<file path="config.mk">
export PLATFORM = asap7
export DESIGN_NAME = sat_counter
export DESIGN_NICKNAME = d
export VERILOG_FILES = /design/src/rtl/count_checker_sat_counter.sv
export SDC_FILE = /design/constraint.sdc
export NUM_CORES = 1
export LEC_CHECK = 0
export BUFFER_PORTS_ARGS = -buffer_cell BUFx2_ASAP7_75t_R
export CAP_MARGIN = 20
export CORE_MARGIN = 1
export CORE_UTILIZATION = 54
export CORNER = TC
export CTS_CLUSTER_DIAMETER = 25
export DETAILED_ROUTE_END_ITERATION = 16
export HOLD_SLACK_MARGIN = 12.0
export PLACE_DENSITY = 0.8
export SKIP_CTS_REPAIR_TIMING = 1
export SLEW_MARGIN = 30
export SYNTH_ARGS = -nofsm -noshare
export SYNTH_HDL_FRONTEND = slang
export SYNTH_SLANG_ARGS = --single-unit
</file>
<file path="constraint.sdc">
# times in ps, capacitances in fF
create_clock -name i_clk -period 331 [get_ports i_clk]
set_clock_uncertainty 20 [all_clocks]
set_input_delay 16.55 -clock i_clk [delete_from_list [all_inputs] [get_ports i_clk]]
set_output_delay 16.55 -clock i_clk [all_outputs]
set_load 2 [all_outputs]
</file>
<file path="src/rtl/count_checker_sat_counter.sv">
// Up-counter that sticks at all-ones; a clear in the same cycle as an increment
// wins so that software sees a clean zero after clearing.
module sat_counter #(
  parameter int WIDTH = 16
) (
  input  logic             i_clk,
  input  logic             i_rst_n,
  input  logic             i_inc,
  input  logic             i_clr,
  output logic [WIDTH-1:0] o_value
);
  logic [WIDTH-1:0] r_value;

  always_ff @(posedge i_clk or negedge i_rst_n) begin
    if (!i_rst_n)
      r_value <= '0;
    else if (i_clr)
      r_value <= '0;
    else if (i_inc && (r_value != '1))
      r_value <= r_value + WIDTH'(1);
  end

  assign o_value = r_value;
endmodule

</file>
### Word-level counts from Yosys, hierarchy flattened

Index checks and enable logic that the tools add are counted.

* $add $sub $neg: 1
* multiply operators: 0
* div/mod/pow operators: 0
* order comparisons: 0
* eq/ne operators: 1
* shift-type cells: 0
* multiplexer cells: 2
* bitwise operators: 0
* reductions and logical operators: 2

Operators with widths (number)
* $mux 16: 2
* $add 16x1->16 const B: 1
* $ne 16x16->1 const B: 1
* $reduce_bool 2->1: 1
* $logic_and 1x1->1: 1

* flip-flop bits (word level): 16
* latch bits: 0
* RAM bits: 0
* ROM bits: 0
* input bits: 4
* output and inout bits: 16
* logic and storage cells: 7
* memories: 0

### Logic depth before layout (Yosys ltp)

Gate-level depths: netlist of run 1.

* depth in word-level cells: 4
* gate-level depth with buffers: 6
* mapped depth without buffers: 5

### Worst setup path before layout of run 1

OpenSTA, ideal clock, no wires.

* kind: register to register
* start point: register r_value[0], in the netlist o_value[0]
* end point: register r_value[10], in the netlist o_value[10]
* setup time: 28.6 ps
* arrival time: 251.6 ps
* required time: 282.4 ps
* path slack: 30.7 ps
* stages on the path, launching flop included: 7
* buffers on the path: 1
* period minus slack after synthesis: 300.3 ps
* cells stage by stage: DFFASRHQNx1 -> BUFx6f -> OR4x1 -> OR3x2 -> OR3x1 -> OR2x2 -> AOI211x1

* longest elaborated chain between the ends: 3
* elaborated cells on any way between the ends: 6
* those cells by class: 1 x add/sub; 1 x eq/ne; 2 x mux; 2 x reduce/logical

Ends and longest elaborated chain
* from (decl): line 12 `logic [WIDTH-1:0] r_value;`
* from (signal assigned): line 20 `r_value <= r_value + WIDTH'(1);`
* $add 16x1->16 / $ne 16x16->1 (equally long branches): line 20, 19
* $mux 16 / $logic_and 1x1->1 (equally long branches): line 19 `else if (i_inc && (r_value != '1))`
* $mux 16 / $reduce_bool 2->1 (equally long branches)

Parallel ways exist; a longest one is shown, timed or not. The select of a mux whose other input is x is not followed.
A chain may end at the register's enable or synchronous reset.

### Worst setup path in the final report of run 1

* start point: register r_value[1], in the netlist o_value[1]
* end point: register r_value[10], in the netlist o_value[10]

The elaborated chain is that of the path after synthesis.

==> results of run 1 <==
[report_power, final]
group / internal, uW / switching [uW] / leakage [uW]
clock: 19.4 / 17.8 / 0.000443
sequential: 32.2 / 0.611 / 0.00227
combinational: 3.59 / 6.19 / 0.00975
[worst paths after layout]
| path | to | slack (ps) | startpoint | depth (start not counted) |
|---|---|---|---|---|
| min reg2reg | o_value[7]$_DFFE_PN0P_ | 53 | o_value[6]$_DFFE_PN0P_ | 2 |
| max in group asynchronous | o_value[0]$_DFFE_PN0P_ | 253 | i_rst_n | 5 |
| max | o_value[10]$_DFFE_PN0P_ | 22 | o_value[1]$_DFFE_PN0P_ | 5 |
| min | o_value[0]$_DFFE_PN0P_ | 9 | i_inc | 4 |
| min in group asynchronous | o_value[11]$_DFFE_PN0P_ | 16 | i_rst_n | 5 |
| max reg2reg | o_value[10]$_DFFE_PN0P_ | 22 | o_value[1]$_DFFE_PN0P_ | 5 |
[synthesized netlist by cell type, drive strengths merged]
master / number
NOR2: 3
TIEHI: 1
AND3: 9
XNOR2: 2
AND2: 3
AOI211: 1
OR4: 8
OR3: 8
INV: 18
BUF: 2
AO21: 5
DFFASRHQN: 16
AOI21: 2
NAND2: 7
OA21: 1
OAI21: 4
OR2: 2
OA211: 1
[stage by stage]
stage               power [uW]  cells
global placement          42.0    162
CTS                       78.4    166
detailed placement        42.1    162
global route              82.2    175
finish                    79.8    175
floorplan                 39.7    108
[worst min-delay path, cell delays in order]
cell and delay (ps):
BUFx2_ASAP7_75t_R 15, INVx1_ASAP7_75t_R 16, AO21x1_ASAP7_75t_R 30, AOI21x1_ASAP7_75t_R 12
[cell families (layout without fill, tap and decap cells)]
kind of cell           after synthesis  after routing  synth area share
AND/OR/NAND/NOR                     40             40             0.290
buffers and inverters               20             53            0.0796
flip-flops                          16             16             0.480
AO/OA/AOI/OAI                       14             14             0.121
XOR/XNOR                             2              2            0.0265
other                                1             16           0.00346
[cell type report]
type	instances	area (sq um)
Tie cell	16	0.700
Fill cell	128	5.29
Sequential cell	16	6.07
Clock buffer	4	0.394
Multi-Input combinational cell	56	5.53
Timing Repair Buffer	31	2.30
Inverter	18	0.787
Tap cell	34	0.991
[routing by layer]
layer  wire length (um)  up-vias  part of all wire
M5                   13        0             0.056
M7                    0        -                 0
M6                    0        0                 0
M2                   81      488              0.35
M4                   23       15             0.099
M1                    -      385                 -
M3                  113       61              0.49
==> flow_summary.yaml, run 1 <==
outcome:
  status: "complete, no violations"
route:
  wirelength_um: 232
  viasPerCell: 5.42
  detailedRoute.firstIterationViolations: 18
  num_vias: 949
  drt_pass1_iterations: 3
  detail_route.wl_per_cell_um: 1.33
  postRouteAntennaNets: 0
  route.detailed.drc: 0
timing:
  whs_ps: 9.36
  setup_slack_ps: 22.1
  fin_crit_sh: 0.933
  timing.final.crit_period_ps: 309
  rsz_0062_raised_after_global_routing: "no"
  setup_violations: 0
  slew-limit-headroom: 0.699
  final.setup.tns_ps: 0
  worst_pin_slew_ps: 96.2
  slew_violations: 0
  report.final.hold_viol_count: 0
  maxClockFrequency_mhz: 3240
yosys:
  netlist.top_cell.by_area: "DFFASRHQNx1_ASAP7_75t_R"
  syn_avg_cell_area_sq_um: 0.136
  synth.distinct_cells: 23
  mappedNetlistArea_sq_um: 12.6
  ys_top_cells_by_area: "DFFASRHQNx1_ASAP7_75t_R (48%), INVx1_ASAP7_75t_R (6.2%), OR4x1_ASAP7_75t_R (5.7%), AND3x1_ASAP7_75t_R (5.5%), NAND2x1_ASAP7_75t_R (4.8%)"
  ys_seq_area_frac: 0.480
  synth-seq-cells: 16
  synth-warning-count: 1
  netlist.area_leader.share: 0.480
  syn_inst: 93
critical_path:
  end_kind: "register"
  delay_of_the_slowest_critical_path_stage_ps: 79
  path_delay_family: "simple AND/OR/NAND/NOR gates"
  setup.worst_path.class: "reg -> reg"
  critPathArrivalTime_ps: 314
  critical-path-slowest-cell: "DFFASRHQNx1_ASAP7_75t_R"
  critPathMaxFanout: 6
  timing.critical_path.cells: "OR4x1, OR3x2, OR3x1, OR2x2, AOI211x1"
  worstPathBufferInverterCount: 0
  cp_data_required_time_ps: 336
  cp-start-kind: "register"
grt:
  grt_first_pass_wirelength_um: 372
  grt.busiest_layer: "M2"
  m4_usage: 0.0267
  grt_max_degree: 17
  grt_pass1_vias: 911
  global_route.usage.m3: 0.126
  groute.usage.overall: 0.0656
  globalRoute.totalOverflow: 0
  use_m2: 0.138
die:
  num_rows: 17
  die_area_sq_um: 46.8
  dieWidth_um: 6.84
  dieHeight_um: 6.84
  io_pins: 20
  design.core.area_sq_um: 22.1
  starting_density_of_the_core: 0.573
final_layout:
  largest_register_ffs: 16
  drive_gt1_frac: 0.326
  synthToLayoutAreaGrowth_pct: 32.6
  layout.cells.most_common: "BUFx2_ASAP7_75t_R"
  layout.core_utilization: 0.760
  finalInstanceArea_sq_um: 16.8
  antenna_cells_inserted: 0
  most-common-layout-cells: "BUFx2_ASAP7_75t_R (31), INVx1_ASAP7_75t_R (18), DFFASRHQNx1_ASAP7_75t_R (16), TIEHIx1_ASAP7_75t_R (16), AND3x1_ASAP7_75t_R (8)"
  layout.nets: 146
place:
  routabilityCongestion: 0.503
  place_ws_ps: 24.1
  place.port_buffers: 19
  dp_hpwl_um: 171
  place_area_sq_um: 15.7
pwr:
  ir_drop_uv: 2540
  powerDensity_nw_per_um2: 4760
  static-leakage-power_uw: 0.0125
cts:
  clk_pin_slew_ps: 28
  cts_num_sinks: 16
  cts_tree: "built"
  cts-htree-levels: 1
  cts-root-buf: "BUFx2_ASAP7_75t_R"
  tritoncts.num_buffers: 3
  worst_skew_pair.late_latency_ps: 44
  clock_path_buffers: 2
run:
  max_cap_viol_count: 0
worst_hold_path:
  min-delay-path-class: "in -> reg"
(Power assumes the default switching activity.)
==> run 2: changes to the inputs <==
CORE_ASPECT_RATIO = 1.25   (was default)
==> run 2 against run 1 <==
Net effect:
- sequential power is essentially flat
- core utilization grew 0.74 points
- worst hold slack gained 4.5 ps
- global-route usage shrank 0.46 points
- sequential share of layout area shrank 0.063 points
- worst setup slack gained 9.3 ps
- register-to-register slack gained 9 ps
- cell area grew 0.17%
- via count grew 2.8%
- sequential cell count is the same
- combinational power grew 7%
- critical path type unchanged
- largest power group is now registers
- highest routed layer unchanged
==> flow_summary.yaml, run 2 (synthesized netlist as in run 1, its figures left out) <==
outcome:
  status: "complete, no violations"
route:
  wirelength_m2_um: 75
  viasPerCell: 5.45
  route.detailed.drc: 0
  postRouteAntennaNets: 0
  detail_route.wl_per_cell_um: 1.27
  detailedRoute.firstIterationViolations: 6
  drt_pass1_iterations: 2
  detailroute.wirelength.m4_um: 22
  detailroute.wirelength.m3_um: 120
  num_vias: 976
  wirelength_um: 227
critical_path:
  delay_of_the_slowest_critical_path_stage_ps: 74
  setup.worst_path.class: "reg -> reg"
  critPathArrivalTime_ps: 304
  cp_data_required_time_ps: 336
  critical-path-slowest-cell: "DFFASRHQNx1_ASAP7_75t_R"
  end_kind: "register"
  timing.critical_path.cells: "OR4x1, OR3x2, OR3x1, OR2x2, AOI211x1"
  critPathMaxFanout: 6
  cp-start-kind: "register"
timing:
  slew-limit-headroom: 0.694
  setup_slack_ps: 31.4
  worst_pin_slew_ps: 98.1
  setup_violations: 0
  rsz_0062_raised_after_global_routing: "no"
  report.final.hold_viol_count: 0
  fin_crit_sh: 0.905
  timing.final.crit_period_ps: 300
  maxClockFrequency_mhz: 3340
  slew_violations: 0
  final.setup.tns_ps: 0
  whs_ps: 13.9
place:
  place_ws_ps: 31.6
  dp_hpwl_um: 172
  place_area_sq_um: 15.9
  place.port_buffers: 19
  routabilityCongestion: 0.490
final_layout:
  antenna_cells_inserted: 0
  most-common-layout-cells: "BUFx2_ASAP7_75t_R (31), INVx1_ASAP7_75t_R (18), DFFASRHQNx1_ASAP7_75t_R (16), TIEHIx1_ASAP7_75t_R (16), AND3x1_ASAP7_75t_R (8)"
  layout.cells.most_common: "BUFx2_ASAP7_75t_R"
  drive_gt1_frac: 0.326
  synthToLayoutAreaGrowth_pct: 32.9
  layout.nets: 147
  finalInstanceArea_sq_um: 16.8
  largest_register_ffs: 16
run:
  max_cap_viol_count: 0
grt:
  grt_max_degree: 17
  global_route.usage.m3: 0.131
  grt_first_pass_wirelength_um: 359
  globalRoute.totalOverflow: 0
  m4_usage: 0.0211
  grt.busiest_layer: "M3"
  groute.usage.overall: 0.0610
  use_m2: 0.118
  grt_pass1_vias: 883
die:
  dieHeight_um: 7.41
  dieWidth_um: 6.33
  die_area_sq_um: 46.9
  design.core.area_sq_um: 21.9
  starting_density_of_the_core: 0.578
  io_pins: 20
  num_rows: 19
cts:
  worst_skew_pair.late_latency_ps: 43
  cts-htree-levels: 1
  clock_path_buffers: 2
  cts-root-buf: "BUFx2_ASAP7_75t_R"
  cts_num_sinks: 16
  clk_pin_slew_ps: 27
  cts_tree: "built"
  tritoncts.num_buffers: 3
pwr:
  ir_drop_uv: 2020
  powerDensity_nw_per_um2: 4120
  power_share_of_the_combinational_group: 0.151
  cell_internal_pwr_uw: 45.5
  netSwitchingFraction: 0.342
  clock_power_share: 0.377
  net-switching-power_uw: 23.6
  static-leakage-power_uw: 0.0124
  power.sequential.fraction: 0.471
worst_hold_path:
  min-delay-path-class: "in -> reg"
## run 2: critical path: cells and delay by family, from the launching register on
| kind | cells | cell delay [ps] |
|---|---|---|
| AO/OA/AOI/OAI | 1 | 14 |
| flip-flops | 1 | 74 |
| AND/OR/NAND/NOR | 4 | 171 |
## run 2: worst paths after layout
path	startpoint	endpoint	slack (ps)	cells past startpoint
setup / recovery	o_value[2]$_DFFE_PN0P_	o_value[10]$_DFFE_PN0P_	31	5
hold reg to reg	o_value[10]$_DFFE_PN0P_	o_value[10]$_DFFE_PN0P_	53	1
hold / removal	i_clr	o_value[10]$_DFFE_PN0P_	14	5
max in group asynchronous	i_rst_n	o_value[6]$_DFFE_PN0P_	249	5
setup reg to reg	o_value[2]$_DFFE_PN0P_	o_value[10]$_DFFE_PN0P_	31	5
min in group asynchronous	i_rst_n	o_value[14]$_DFFE_PN0P_	19	5
## run 2: power by group through the flow
| stage | registers [uW] | clock network [uW] | logic [uW] |
|---|---|---|---|
| finish | 32.6 | 26.1 | 10.5 |
| global route | 32.6 | 27.5 | 11.0 |
| CTS | 32.6 | 26.2 | 8.79 |
| detailed placement | 33.7 | 0 | 8.78 |
| global placement | 33.7 | 0 | 8.73 |
| floorplan | 33.8 | 0 | 5.84 |
## run 2: area by class of cell
cell class                      instances  area [sq um]
Clock buffer                            3         0.219
Fill cell                             129          5.09
Inverter                               18         0.787
Multi-Input combinational cell         56          5.53
Sequential cell                        16          6.07
Tap cell                               38          1.11
Tie cell                               16         0.700
Timing Repair Buffer                   32          2.39
## run 2: per-layer routing
| layer | share of wire | up-vias |
|---|---|---|
| M1 | - | 385 |
| M2 | 0.33 | 505 |
| M3 | 0.53 | 71 |
| M4 | 0.097 | 15 |
| M5 | 0.040 | 0 |
| M6 | 0 | 0 |
| M7 | 0 | - |
## run 2: per-stage QoR
step | util | instances | power [uW]
floorplan | - | 108 | 39.7
global placement | 0.728 | 167 | 42.4
detailed placement | 0.728 | 167 | 42.5
CTS | 0.738 | 170 | 67.6
global route | 0.767 | 179 | 71.2
finish | 0.767 | 179 | 69.1
==> run 3: changes to the inputs <==
CELL_PAD_IN_SITES_DETAIL_PLACEMENT = 0   (was default)
CELL_PAD_IN_SITES_GLOBAL_PLACEMENT = 1   (was default)
CORE_UTILIZATION = 42   (was 54)
PLACE_DENSITY = default   (was 0.8)
PLACE_DENSITY_LB_ADDON = 0.1   (was default)
==> run 3 against run 2 <==
Net effect:
- global-route usage down 0.58 points
- worst hold slack worse by 3.1 ps
- critical path type unchanged
- critical endpoint is now o_value[9]$_DFFE_PN0P_
- clock-buffer cell count unchanged
- sequential cell count unchanged
- routed wire length rose by 4.8%
- register-to-register slack improved by 7 ps
- cell area is 1.6% higher
- first-iteration DRC count rose by 100%
- maximum frequency increased by 2.5%
- worst setup slack improved by 7.4 ps
- power shrank 0.50%
==> flow_summary.yaml, run 3 (synthesized netlist as in run 1, its figures left out) <==
route:
  postRouteAntennaNets: 0
  drt_pass1_iterations: 2
  route.detailed.drc: 0
  viasPerCell: 5.18
  wirelength_um: 238
  detailedRoute.firstIterationViolations: 12
  detail_route.wl_per_cell_um: 1.28
  num_vias: 964
timing:
  whs_ps: 10.7
  slew_violations: 0
  fin_crit_sh: 0.883
  timing.final.crit_period_ps: 292
  final.setup.tns_ps: 0
  worst_pin_slew_ps: 98.6
  maxClockFrequency_mhz: 3420
  report.final.hold_viol_count: 0
  setup_violations: 0
  slew-limit-headroom: 0.692
  setup_slack_ps: 38.8
  rsz_0062_raised_after_global_routing: "no"
cts:
  clock_path_buffers: 2
  cts-htree-levels: 1
  cts_num_sinks: 16
  worst_skew_pair.late_latency_ps: 42
  tritoncts.num_buffers: 3
  cts_tree: "built"
  clk_pin_slew_ps: 27
  cts-root-buf: "BUFx2_ASAP7_75t_R"
die:
  io_pins: 20
  num_rows: 22
  dieHeight_um: 8.13
  die_area_sq_um: 56.2
  starting_density_of_the_core: 0.438
  design.core.area_sq_um: 28.9
  dieWidth_um: 6.91
grt:
  grt_first_pass_wirelength_um: 402
  grt_max_degree: 17
  grt_pass1_vias: 912
  groute.usage.overall: 0.0552
  globalRoute.totalOverflow: 0
pwr:
  ir_drop_uv: 2180
  static-leakage-power_uw: 0.0127
  report.power.total_uw: 68.8
  powerDensity_nw_per_um2: 4030
worst_hold_path:
  min-delay-path-class: "in -> reg"
critical_path:
  setup.worst_path.class: "reg -> reg"
  critPathArrivalTime_ps: 298
  cp_data_required_time_ps: 336
  cp-start-kind: "register"
  end_kind: "register"
  critPathMaxFanout: 6
final_layout:
  synthToLayoutAreaGrowth_pct: 35.1
  area_taken_by_multi_input_logic_gates_sq_um: 5.53
  finalInstanceArea_sq_um: 17.1
  antenna_cells_inserted: 0
  layout.nets: 148
  most-common-layout-cells: "BUFx2_ASAP7_75t_R (30), INVx1_ASAP7_75t_R (18), DFFASRHQNx1_ASAP7_75t_R (16), TIEHIx1_ASAP7_75t_R (16), AND3x1_ASAP7_75t_R (8)"
  ff_latch_area_sq_um: 6.07
  layout.cells.most_common: "BUFx2_ASAP7_75t_R"
  n_fill_cell: 180
  largest_register_ffs: 16
  drive_gt1_frac: 0.331
place:
  routabilityCongestion: 0.495
  dp_hpwl_um: 185
  place_ws_ps: 38.5
  place_area_sq_um: 16.3
  place.port_buffers: 19
outcome:
  status: "complete, no violations"
run:
  max_cap_viol_count: 0
## run 3: cell types whose count changed in the layout (fill, tap and decap cells not counted), sizes merged
cell | before | now
BUF | 35 | 36
## run 3: critical path, cell delays in order, from the launching register on
cell                     delay [ps]
DFFASRHQNx1_ASAP7_75t_R          68
OR4x1_ASAP7_75t_R                54
OR3x2_ASAP7_75t_R                48
OR3x1_ASAP7_75t_R                39
NAND2x1_ASAP7_75t_R              14
AND3x2_ASAP7_75t_R               31
## run 3: path summary, 6_finish.rpt
| path | endpoint | slack [ps] | cells past startpoint | startpoint |
|---|---|---|---|---|
| hold / removal | o_value[10]$_DFFE_PN0P_ | 11 | 5 | i_clr |
| min in group asynchronous | o_value[12]$_DFFE_PN0P_ | 17 | 5 | i_rst_n |
| max in group asynchronous | o_value[3]$_DFFE_PN0P_ | 250 | 5 | i_rst_n |
| setup reg to reg | o_value[9]$_DFFE_PN0P_ | 39 | 5 | o_value[0]$_DFFE_PN0P_ |
| hold reg to reg | o_value[10]$_DFFE_PN0P_ | 53 | 1 | o_value[10]$_DFFE_PN0P_ |
| setup / recovery | o_value[9]$_DFFE_PN0P_ | 39 | 5 | o_value[0]$_DFFE_PN0P_ |
## run 3: per-stage QoR
stage / util / std cells
finish: 0.591 / 186
global route: 0.591 / 186
CTS: 0.571 / 178
detailed placement: 0.564 / 175
global placement: 0.564 / 175
floorplan: - / 108
## run 3: final cells by class
cell class / instances / area share
clock buffers: 3 / 0.0128
inverters: 18 / 0.0461
multi-input cells: 56 / 0.324
flip-flops and latches: 16 / 0.355
well taps: 44 / 0.0751
tie cells: 16 / 0.0410
repair buffers: 33 / 0.146
## run 3: where the power goes
part           switching [uW]  internal [uW]  leakage (uW)  total (uW)
Sequential              0.403           32.2       0.00227        32.6
Combinational            6.44           3.79        0.0103        10.2
Clock                    16.5           9.44      0.000205        25.9
## run 3: per-layer routing
layer  GRT usage  routed length, um  vias up
M1             -                  -      387
M2         0.107                 80      494
M3         0.118                126       71
M4        0.0175                 20       12
M5        0.0260                 10        0
M6             0                  0        0
M7             0                  0        -
